===== config.mk =====
export PLATFORM = asap7
export DESIGN_NAME = conv_window_fetch_flat
export DESIGN_NICKNAME = d
export VERILOG_FILES = /design/src/rtl/conv_window_fetch_if.sv /design/src/rtl/conv_window_fetch.sv /design/src/flat_wrapper.sv
export SDC_FILE = /design/constraint.sdc
export NUM_CORES = 1
export LEC_CHECK = 0
export BUFFER_PORTS_ARGS = -buffer_cell BUFx2_ASAP7_75t_R
export CORE_ASPECT_RATIO = 1.4
export CORE_UTILIZATION = 38
export CORNER = WC
export CTS_BUF_LIST = BUFx16f_ASAP7_75t_R
export DETAILED_ROUTE_END_ITERATION = 8
export PLACE_DENSITY = 0.72
export SLEW_MARGIN = 40
export SYNTH_ARGS = -nofsm -noshare
export SYNTH_HDL_FRONTEND = slang
export SYNTH_SLANG_ARGS = --single-unit

===== constraint.sdc =====
# times in ps, capacitances in fF
create_clock -name clk -period 1610 [get_ports clk]
set_input_delay 161 -clock clk [delete_from_list [all_inputs] [get_ports clk]]
set_output_delay 161 -clock clk [all_outputs]
set_load 5 [all_outputs]

===== src/rtl/conv_window_fetch_if.sv =====
// Bundles the nine-port arbiter bus and the window valid/ready stream.
// The master side is the window fetcher; the slave side is the arbiter plus consumer.
interface conv_window_fetch_if #(
   parameter int ADDR_WIDTH    = 16,
   parameter int DATABUS_WIDTH = 32,
   parameter int DIM_WIDTH     = 8
);
   logic [8:0]                     mem_w_ind;
   logic [8:0]                     mem_sel_ind;
   logic [8:0]                     mem_ready_ind;
   logic [8:0][ADDR_WIDTH-1:0]     addr_bus_ind;
   logic [8:0][DATABUS_WIDTH-1:0]  data_bus_ind;
   logic                           win_valid;
   logic                           win_ready;
   logic [8:0][DATABUS_WIDTH-1:0]  win_data;
   logic [DIM_WIDTH-1:0]           win_row;
   logic [DIM_WIDTH-1:0]           win_col;

   modport master (
      output mem_w_ind, mem_sel_ind, addr_bus_ind,
      input  mem_ready_ind, data_bus_ind,
      output win_valid, win_data, win_row, win_col,
      input  win_ready
   );

   modport slave (
      input  mem_w_ind, mem_sel_ind, addr_bus_ind,
      output mem_ready_ind, data_bus_ind,
      input  win_valid, win_data, win_row, win_col,
      output win_ready
   );
endinterface


===== src/rtl/conv_window_fetch.sv =====
// 3x3 window fetcher: walks a row-major feature map, issues one read per tap
// on its own arbiter port, gathers the nine words and hands the window on.
module conv_window_fetch #(
   parameter int ADDR_WIDTH    = 16,
   parameter int DATABUS_WIDTH = 32,
   parameter int DIM_WIDTH     = 8
) (
   input  logic                  clk,
   input  logic                  rst_n,
   input  logic                  start,
   input  logic [ADDR_WIDTH-1:0] base_addr,
   input  logic [DIM_WIDTH-1:0]  img_width,
   input  logic [DIM_WIDTH-1:0]  img_height,
   output logic                  busy,
   output logic                  done,
   conv_window_fetch_if.master   bus
);

   typedef enum logic [2:0] {
      S_IDLE,
      S_ISSUE,
      S_GATHER,
      S_OUT,
      S_DONE
   } state_t;

   state_t                         state;
   logic [ADDR_WIDTH-1:0]          base_q;
   logic [DIM_WIDTH-1:0]           width_q;
   logic [DIM_WIDTH-1:0]           height_q;
   logic [DIM_WIDTH-1:0]           row_q;
   logic [DIM_WIDTH-1:0]           col_q;
   logic [8:0]                     sel_q;
   logic [8:0]                     mask_q;
   logic [8:0][ADDR_WIDTH-1:0]     addr_q;
   logic [8:0][DATABUS_WIDTH-1:0]  data_q;
   logic                           valid_q;
   logic                           busy_q;
   logic                           done_q;

   logic [8:0]                     hit;
   logic [8:0]                     mask_next;
   logic [8:0][ADDR_WIDTH-1:0]     tap_addr;
   logic                           last_col;
   logic                           last_row;

   // A tap completes only when the arbiter answers a port we are requesting on.
   assign hit       = sel_q & bus.mem_ready_ind;
   assign mask_next = mask_q | hit;
   assign last_col  = (col_q == width_q - DIM_WIDTH'(3));
   assign last_row  = (row_q == height_q - DIM_WIDTH'(3));

   // Tap addresses of the current window, wrapping mod 2^ADDR_WIDTH.
   always_comb begin
      // NOTE: default first so every path assigns every bit and no latch is inferred.
      tap_addr = '0;
      for (int dy = 0; dy < 3; dy++) begin
         for (int dx = 0; dx < 3; dx++) begin
            tap_addr[dy*3+dx] = base_q
                              + (ADDR_WIDTH'(row_q) + ADDR_WIDTH'(dy)) * ADDR_WIDTH'(width_q)
                              + ADDR_WIDTH'(col_q) + ADDR_WIDTH'(dx);
         end
      end
   end

   // Frame walker: issue, gather, present, advance.
   always_ff @(posedge clk or negedge rst_n) begin
      if (!rst_n) begin
         state    <= S_IDLE;
         base_q   <= '0;
         width_q  <= '0;
         height_q <= '0;
         row_q    <= '0;
         col_q    <= '0;
         sel_q    <= '0;
         mask_q   <= '0;
         addr_q   <= '0;
         // NOTE: the window bank is reset because it is visible on the port straight out of reset.
         data_q   <= '0;
         valid_q  <= 1'b0;
         busy_q   <= 1'b0;
         done_q   <= 1'b0;
      end else begin
         // NOTE: non-blocking assignments so every register sees pre-edge values.
         done_q <= 1'b0;
         case (state)
            S_IDLE: begin
               if (start) begin
                  base_q   <= base_addr;
                  width_q  <= img_width;
                  height_q <= img_height;
                  row_q    <= '0;
                  col_q    <= '0;
                  busy_q   <= 1'b1;
                  if (img_width < DIM_WIDTH'(3) || img_height < DIM_WIDTH'(3))
                     state <= S_DONE;
                  else
                     state <= S_ISSUE;
               end
            end
            S_ISSUE: begin
               addr_q <= tap_addr;
               mask_q <= '0;
               // A port whose ready is still high from the last window waits before re-requesting.
               sel_q  <= ~bus.mem_ready_ind;
               state  <= S_GATHER;
            end
            S_GATHER: begin
               for (int k = 0; k < 9; k++) begin
                  if (hit[k])
                     data_q[k] <= bus.data_bus_ind[k];
               end
               sel_q  <= (sel_q & ~hit) | (~mask_next & ~sel_q & ~bus.mem_ready_ind);
               mask_q <= mask_next;
               if (&mask_next) begin
                  valid_q <= 1'b1;
                  state   <= S_OUT;
               end
            end
            S_OUT: begin
               if (bus.win_ready) begin
                  valid_q <= 1'b0;
                  if (last_col && last_row) begin
                     state <= S_DONE;
                  end else begin
                     state <= S_ISSUE;
                     if (last_col) begin
                        col_q <= '0;
                        row_q <= row_q + DIM_WIDTH'(1);
                     end else begin
                        col_q <= col_q + DIM_WIDTH'(1);
                     end
                  end
               end
            end
            S_DONE: begin
               done_q <= 1'b1;
               busy_q <= 1'b0;
               state  <= S_IDLE;
            end
            default: state <= S_IDLE;
         endcase
      end
   end

   assign busy             = busy_q;
   assign done             = done_q;
   assign bus.mem_w_ind    = '0;
   assign bus.mem_sel_ind  = sel_q;
   assign bus.addr_bus_ind = addr_q;
   assign bus.win_valid    = valid_q;
   assign bus.win_data     = data_q;
   assign bus.win_row      = row_q;
   assign bus.win_col      = col_q;

endmodule


===== src/flat_wrapper.sv =====
// flat-port wrapper written by rule: the top's interface ports become plain ports
module conv_window_fetch_flat 
#(
   parameter int ADDR_WIDTH    = 16,
   parameter int DATABUS_WIDTH = 32,
   parameter int DIM_WIDTH     = 8
)
  (clk, rst_n, start, base_addr, img_width, img_height, busy, done, bus_mem_w_ind, bus_mem_sel_ind, bus_addr_bus_ind, bus_mem_ready_ind, bus_data_bus_ind, bus_win_valid, bus_win_data, bus_win_row, bus_win_col, bus_win_ready);
  conv_window_fetch_if #(.ADDR_WIDTH(ADDR_WIDTH), .DATABUS_WIDTH(DATABUS_WIDTH), .DIM_WIDTH(DIM_WIDTH)) bus_i ();
  input  logic clk;
  input  logic rst_n;
  input  logic start;
  input  logic [ADDR_WIDTH-1:0] base_addr;
  input  logic [DIM_WIDTH-1:0] img_width;
  input  logic [DIM_WIDTH-1:0] img_height;
  output logic busy;
  output logic done;
  output wire logic [$bits(bus_i.mem_w_ind)-1:0] bus_mem_w_ind;
  output wire logic [$bits(bus_i.mem_sel_ind)-1:0] bus_mem_sel_ind;
  output wire logic [$bits(bus_i.addr_bus_ind)-1:0] bus_addr_bus_ind;
  input wire logic [$bits(bus_i.mem_ready_ind)-1:0] bus_mem_ready_ind;
  input wire logic [$bits(bus_i.data_bus_ind)-1:0] bus_data_bus_ind;
  output wire logic [$bits(bus_i.win_valid)-1:0] bus_win_valid;
  output wire logic [$bits(bus_i.win_data)-1:0] bus_win_data;
  output wire logic [$bits(bus_i.win_row)-1:0] bus_win_row;
  output wire logic [$bits(bus_i.win_col)-1:0] bus_win_col;
  input wire logic [$bits(bus_i.win_ready)-1:0] bus_win_ready;
  assign bus_mem_w_ind = bus_i.mem_w_ind;
  assign bus_mem_sel_ind = bus_i.mem_sel_ind;
  assign bus_addr_bus_ind = bus_i.addr_bus_ind;
  assign bus_i.mem_ready_ind = bus_mem_ready_ind;
  assign bus_i.data_bus_ind = bus_data_bus_ind;
  assign bus_win_valid = bus_i.win_valid;
  assign bus_win_data = bus_i.win_data;
  assign bus_win_row = bus_i.win_row;
  assign bus_win_col = bus_i.win_col;
  assign bus_i.win_ready = bus_win_ready;
  conv_window_fetch #(.ADDR_WIDTH(ADDR_WIDTH), .DATABUS_WIDTH(DATABUS_WIDTH), .DIM_WIDTH(DIM_WIDTH)) u_core (.clk(clk), .rst_n(rst_n), .start(start), .base_addr(base_addr), .img_width(img_width), .img_height(img_height), .busy(busy), .done(done), .bus(bus_i));
endmodule

==> summary.md, run 1 <==
| Metric | Value |
|---|---|
| Final min period | `~1500 ps` |
| Placed cell count | `around 5300` |
| HPWL after DPL | `between 10 and 15 mm` |
| Mapped Area | `just under 500 um2` |
| Count leader, synth | `INVx1` |
| CP Capture Type | `flip-flop` |
| DRT M2 WL | `about 4.6 mm` |
| Clk slew on worst S/H paths | `25 ps` |
| Post-cts sizing count | `0` |
| Largest net degree at the start of global routing | `76` |
| Largest stage delay, worst path | `about 100 ps` |
| H-tree levels | `1` |
| WP data arrival | `between 1500 and 2000 ps` |
| Fmax | `around 0.65 GHz` |
| Drt initial violations | `a little under 900` |
| Fraction of layout cells with a size suffix above 1 | `between 30% and 40%` |
| Routability cong. | `between 0.6 and 0.7` |
| Clk_skew | `14.3 ps` |
| M4 WL post-DR | `2.38 mm` |
| Synth area leader | `DFFASRHQNx1` |
| # hold bufs at CTS | `0` |
| Vias in the first global route | `about 33000` |
| 1st-pass router iterations | `5` |
| CP required | `1694 ps` |
| Die Span Y | `between 40 and 50 um` |
| CTS buffer count | `29` |
| Final count of negative-setup-slack endpoints | `0` |
| Synth Instances | `about 3700` |
| Unrepaired setup endpoints after global routing | `no` |
| Gr usage total | `about an eighth` |
| Die W | `roughly 32 um` |
| CP Buf/Inv Count | `3` |
| Worst-skew pair later-pin latency | `roughly 120 ps` |
| Drt wl/cell | `2.81 um` |
| Worst-case clock buffer depth | `3` |
| Postcts setup bufs | `0` |
| Layout fillers | `roughly 6300` |
| Nets@finish | `5445` |
| Top cell type's share of synthesized area | `between 30% and 40%` |
| Cell row count | `156` |
| Total number of vias | `between 30000 and 40000` |
| Most common cell on crit path | `FAx1` |
| Post-Synthesis Mean Instance Area | `between 0.1 and 0.15 um2` |
| Area after DPL | `575 um2` |
| M3 Wirelength | `between 7 and 8 mm` |
| Rel. slew slack | `38.0%` |
| Fin area | `597 um2` |
| Crit path from | `u_core.bus.win_row[1]$_DFFE_PN0P_` |
| Overall power | `2.42 mW` |
| Top post-synthesis cells by count | `681 x INVx1, 499 x DFFASRHQNx1, 450 x AO21x1` |
| CP top delay family | `adder cells` |
| Primary FF master, synth | `DFFASRHQNx1` |
| Leak | `6100 nW` |
| Max VDD drop | `1620 uV` |
| DR vias/cell | `6.95` |
| Crit-path cells | `BUFx6f, NOR2x1, XNOR2x2, OR2x2, FAx1, INVx1, FAx1, XOR2x2, FAx1, FAx1, INVx1, FAx1, FAx1, MAJx2, MAJx2, AO221x1, OA21x2, OA21x2, XOR2x2, OR4x1, OR4x1, XOR2x2, AO21x2` |
| PD cells | `4060 mW/mm2` |
| Starting Density | `between 30% and 40%` |
| Outcome | `finished clean` |
| DRC Markers | `0` |
| Hold Fails Final Rpt | `0` |
| Remaining global-route overflow | `0` |
| Crit-path slowest cell | `DFFASRHQNx1` |
| Final Max Slew Viols | `0` |
| Post-synth ARST share | `100%` |
| Kind of critical path | `flip-flop to flip-flop` |
| Antenna diodes | `0` |
| Period utilization | `a little over nine tenths` |
| Least-Margin Pin Slew | `199 ps` |
| Ys Warns | `1` |
| HP Class | `primary input to asynchronous set/reset pin` |
| I/O pin count | `about 800` |
| #FFs+latches synth | `499` |
| Die ar. | `0.00143 mm2` |
| Sequential area share after synthesis | `a little under 40%` |
| Distinct cell type count after synthesis | `50` |
| Top area cells in the synthesized netlist | `DFFASRHQNx1 39%, AO21x1 8.1%, NOR2x1 8.0%` |
| Setup TNS | `0 ps` |
| Core Footprint | `roughly 0.0013 mm2` |
| CTS tree | `done` |
| Max cap viols | `0` |
| Hold WS | `34.5 ps` |
| ANT nets after route | `0` |
| Sink Count | `499` |
| Area Growth Syn to Fin | `22.5%` |
| Final std cells w/o fill | `~5400` |
| DRT Wirelength | `approximately 15 mm` |
| Root Driver | `BUFx16f` |
| R2R Path Start | `u_core.bus.win_row[1]$_DFFE_PN0P_` |
| First-pass GRT wire length | `~21 mm` |
| Type of origin of the critical path | `flip-flop` |
| Port Buffers | `between 700 and 800` |
| Crit-path max FO | `48` |
==> area by class of cell <==
cell class	instances	area [um2]	area share [%]
Multi-Input combinational cell	2279	252	42.2
Clock inverter	25	3.62	0.605
Tap cell	391	11.4	1.91
Timing Repair Buffer	957	79.3	13.3
Sequential cell	499	189	31.7
Inverter	686	30.1	5.05
Clock buffer	29	9.30	1.56
Tie cell	508	22.2	3.72
==> layout by cell type (no fill, tap or decap), drive strengths merged, types with 9 or more instances in the layout <==
cell type  netlist  routed
OR2             89      89
AO21           453     453
FA             152     152
OA22            11      11
TIELO            1       9
AO32            22      22
OA21           127     127
OR3             79      79
OR4             27      27
TIEHI            1     499
AOI211           9       9
MAJ             38      38
DFFASRHQN      499     499
AOI22           16      16
AND3            83      83
INV            686     704
XOR2           103     103
AOI21           37      37
NOR3            11      11
NOR2           445     445
OA211           23      23
NAND2          125     125
BUF            215     986
AND4            23      23
OAI21           49      49
AND2           145     145
OAI22           10      10
AO22            10      10
XNOR2          160     160
==> metrics by stage <==
step / worst slack (ps) / utilization [%]
5_1_grt: 21.9 / 46.9
4_1_cts: 88.3 / 46.2
6_report: 70.6 / 46.9
3_3_place_gp: 110 / 44.7
2_1_floorplan: 99.3 / -
3_5_place_dp: 95.9 / 45.2
==> state kept, by name, summed over array words and instances, names as in the netlist <==
signal	cells
u_core.bus.win_valid	1
u_core.state	3
u_core.bus.win_data	288
u_core.done	1
u_core.base_q	16
u_core.busy	1
u_core.bus.win_row	8
u_core.bus.addr_bus_ind	139
u_core.width_q	8
u_core.bus.win_col	8
u_core.mask_q	9
u_core.bus.mem_sel_ind	9
u_core.height_q	8
==> per-layer routing <==
layer / up-vias / GRT usage, % / part of all wire (%)
M1: 13200 / - / -
M2: 20800 / 25.0 / 30
M3: 2869 / 25.5 / 49
M4: 463 / 5.96 / 16
M5: 20 / 3.35 / 5.0
M6: 10 / 0 / 0.0066
M7: - / 0.209 / 0.26
==> path summary, 6_finish.rpt <==
check / to / slack (ps) / cells past startpoint
worst min register to register: u_core.bus.addr_bus_ind[118]$_DFFE_PN0P_ / 81 / 1
worst max register to register: u_core.bus.addr_bus_ind[79]$_DFFE_PN0P_ / 71 / 23
worst max-delay path: u_core.bus.addr_bus_ind[79]$_DFFE_PN0P_ / 71 / 23
min in group clk: u_core.bus.mem_sel_ind[6]$_DFFE_PN0P_ / 58 / 2
max in group asynchronous: u_core.bus.win_data[241]$_DFFE_PN0P_ / 1160 / 7
worst min-delay path: u_core.bus.win_data[21]$_DFFE_PN0P_ / 35 / 1
==> cells by family (layout without fill, tap and decap cells) <==
| group | count (synthesis) | after routing | share of synthesized area [%] |
|---|---|---|---|
| other | 2 | 508 | 0.0179 |
| AOI/OAI and AO/OA | 789 | 789 | 16.5 |
| and+or+nand+nor | 1037 | 1037 | 19.1 |
| xor gates and xnor gates | 263 | 263 | 8.70 |
| adders and majority gates | 190 | 190 | 7.39 |
| buffers and inverters | 901 | 1697 | 9.48 |
| DFF | 499 | 499 | 38.8 |
==> power breakdown <==
part           switching [mW]  internal [mW]
sequential              0.104          0.491
combinational           0.922          0.687
clock                   0.111          0.104
total                    1.14           1.28
Note: power is estimated with default switching activity, not from simulation.
==> inputs of run 2 (changes only) <==
Settings changed: CELL_PAD_IN_SITES_DETAIL_PLACEMENT set to 0, CELL_PAD_IN_SITES_GLOBAL_PLACEMENT set to 1, PLACE_DENSITY 0.72 to 0.85, SLEW_MARGIN 40 to 20.
==> summary.md, run 2 (synthesized netlist as in run 1, its figures left out) <==
| Metric | Value |
|---|---|
| Outcome | `finished clean` |
| Antenna diodes | `0` |
| Logic pwr share | `66.1%` |
| Worst-case clock buffer depth | `3` |
| CP Capture Type | `flip-flop` |
| R2R Setup Slk | `64 ps` |
| Area Growth Syn to Fin | `19.7%` |
| Largest net degree at the start of global routing | `slightly above 80` |
| Postcts setup bufs | `0` |
| Max cap viols | `0` |
| I/O pin count | `approximately 800` |
| Largest stage delay, worst path | `approximately 110 ps` |
| Worst-skew pair later-pin latency | `approximately 120 ps` |
| Fraction of layout cells with a size suffix above 1 | `approximately 33%` |
| Least-Margin Pin Slew | `between 200 and 250 ps` |
| Period utilization | `96.0%` |
| Root Driver | `BUFx16f` |
| 1st-pass router iterations | `4` |
| Commonest non-fill, non-tap cell in the layout | `BUFx2` |
| Most common cell on crit path | `FAx1` |
| Clock share of power | `around 9%` |
| Type of origin of the critical path | `flip-flop` |
| Port Buffers | `between 700 and 800` |
| Sequential share of power | `between 20% and 30%` |
| Crit-path cells | `BUFx6f, BUFx2, AND2x2, NOR2x1, OA21x2, OA21x2, XNOR2x2, FAx1, AND3x1, FAx1, FAx1, INVx1, FAx1, FAx1, MAJx2, MAJx2, AO221x1, OA21x2, OA21x2, XOR2x2, OR4x1, OR4x1, XOR2x2, AO21x2` |
| Nets@finish | `around 5400` |
| Final count of negative-setup-slack endpoints | `0` |
| DRT M2 WL | `approximately 4.7 mm` |
| R2R Path Start | `u_core.bus.win_row[1]$_DFFE_PN0P_` |
| Rel. slew slack | `between 20% and 30%` |
| M4 WL post-DR | `around 2.4 mm` |
| Final min period | `roughly 1500 ps` |
| Kind of critical path | `flip-flop to flip-flop` |
| H-tree levels | `1` |
| WP data arrival | `approximately 1600 ps` |
| Worst reg2reg endpoint | `u_core.bus.addr_bus_ind[95]$_DFFE_PN0P_` |
| Die W | `between 30 and 40 um` |
| M3 Wirelength | `about 7.3 mm` |
| Most frequent cells in the layout | `841 x BUFx2, 683 x INVx1, 499 x DFFASRHQNx1, 499 x TIEHIx1, 450 x AO21x1` |
| CTS tree | `done` |
| Sw power | `1.12 mW` |
| Crit-path max FO | `25` |
| HPWL after DPL | `approximately 12 mm` |
| Clk_skew | `about 17 ps` |
| Max VDD drop | `1510 uV` |
| Drt initial violations | `around 870` |
| Routability cong. | `around 0.61` |
| Post-cts sizing count | `0` |
| ANT nets after route | `0` |
| CTS buffer count | `28` |
| Remaining global-route overflow | `0` |
| DR vias/cell | `approximately 7.0` |
| Largest register FFs | `between 200 and 300` |
| Hold Fails Final Rpt | `0` |
| Sw Ratio | `~47%` |
| Overall power | `approximately 2.4 mW` |
| PD cells | `~4100 mW/mm2` |
| Vias in the first global route | `around 32000` |
| DRT Wirelength | `~15 mm` |
| # hold bufs at CTS | `0` |
| HP Class | `primary input to asynchronous set/reset pin` |
| Leak | `~5700 nW` |
| Core Footprint | `~0.0013 mm2` |
| Die Span Y | `44.4 um` |
| Die ar. | `~0.0014 mm2` |
| Setup TNS | `0 ps` |
| CP required | `approximately 1700 ps` |
| Cell row count | `about 160` |
| Starting Density | `around two fifths` |
| Gr usage total | `around an eighth` |
| Sink Count | `around 500` |
| Drt wl/cell | `2.83 um` |
| DRC Markers | `0` |
| R2R depth | `24` |
| Clk slew on worst S/H paths | `about 26 ps` |
| Unrepaired setup endpoints after global routing | `no` |
| Fmax | `around 0.65 GHz` |
| First-pass GRT wire length | `~21 mm` |
| Final Max Slew Viols | `0` |
| Total number of vias | `~37000` |
| Crit-path slowest cell | `FAx1` |
| Int Power | `about 1.2 mW` |
[run 2: changes by cell type in the layout (fill, tap and decap cells not counted), moves of 2 or more]
| cell | before | now |
|---|---|---|
| BUFx12f | 10 | 4 |
| INVx3 | 7 | 3 |
| INVx6 | 0 | 2 |
| BUFx12 | 4 | 0 |
| BUFx5 | 12 | 15 |
| BUFx16f | 49 | 28 |
| CKINVDCx8 | 3 | 1 |
| CKINVDCx6p67 | 0 | 2 |
| BUFx2 | 873 | 841 |
| BUFx3 | 19 | 12 |
| BUFx4 | 3 | 0 |
| BUFx6f | 14 | 4 |
[run 2: power groups by stage]
stage / logic, mW / clock network (mW) / registers, mW
floorplan: 1.24 / 0 / 0.576
global placement: 1.55 / 0 / 0.596
detailed placement: 1.56 / 0 / 0.599
CTS: 1.57 / 0.214 / 0.593
global route: 1.63 / 0.223 / 0.601
finish: 1.57 / 0.211 / 0.593
[run 2: worst max-delay path by stage]
| stage | from | endpoint | slack [ps] | cells past startpoint |
|---|---|---|---|---|
| final | u_core.bus.win_row[1]$_DFFE_PN0P_ | u_core.bus.addr_bus_ind[95]$_DFFE_PN0P_ | 64 | 24 |
| after global routing | u_core.bus.win_row[1]$_DFFE_PN0P_ | u_core.bus.addr_bus_ind[127]$_DFFE_PN0P_ | 29 | 23 |
| after CTS | u_core.bus.win_row[1]$_DFFE_PN0P_ | u_core.bus.addr_bus_ind[79]$_DFFE_PN0P_ | 77 | 24 |
| after detailed placement | u_core.bus.win_row[1]$_DFFE_PN0P_ | u_core.bus.addr_bus_ind[95]$_DFFE_PN0P_ | 84 | 24 |
| after global placement | u_core.bus.win_row[1]$_DFFE_PN0P_ | u_core.bus.addr_bus_ind[95]$_DFFE_PN0P_ | 108 | 24 |
| after floorplan | u_core.bus.win_row[0]$_DFFE_PN0P_ | u_core.bus.addr_bus_ind[95]$_DFFE_PN0P_ | 99 | 25 |
[run 2: final cells by class]
cell class / instances / area (um2)
clock buffer: 28 / 8.98
clock inverter: 24 / 3.50
fill: 6672 / 690
inverter: 686 / 30.1
multi-input combinational: 2279 / 252
sequential: 499 / 189
tap: 391 / 11.4
tie: 508 / 22.2
timing repair buffer: 878 / 66.0
[run 2: metrics by stage]
| stage | util, % | setup WS (ps) | instance area [um2] | cells | hold slack (ps) |
|---|---|---|---|---|---|
| after global routing | 45.8 | 29.2 | 584 | 5293 | 45.0 |
| after floorplan | - | 99.3 | 510 | 4187 | 79.0 |
| after global placement | 44.7 | 108 | 570 | 5231 | 81.9 |
| final | 45.8 | 64.4 | 584 | 5293 | 49.7 |
| after CTS | 45.7 | 76.6 | 582 | 5287 | 37.8 |
| after detailed placement | 44.7 | 84.3 | 570 | 5235 | 82.7 |
[run 2: layer usage]
metal	share of wire [%]	up-vias	track usage, %
M7	0	-	0
M6	0	0	0
M5	4.3	10	2.77
M4	16	452	5.95
M3	49	2725	25.3
M2	31	20700	25.1
M1	-	13000	-
[run 2: critical path, delay by kind of cell (launching register included)]
family	cells	cell delay (ps)
AND/OR/NAND/NOR	5	325
buffers and inverters	3	179
AO/OA/AOI/OAI	6	230
adder cells (fa/ha/maj)	7	515
flip-flops	1	96
XOR/XNOR	3	156
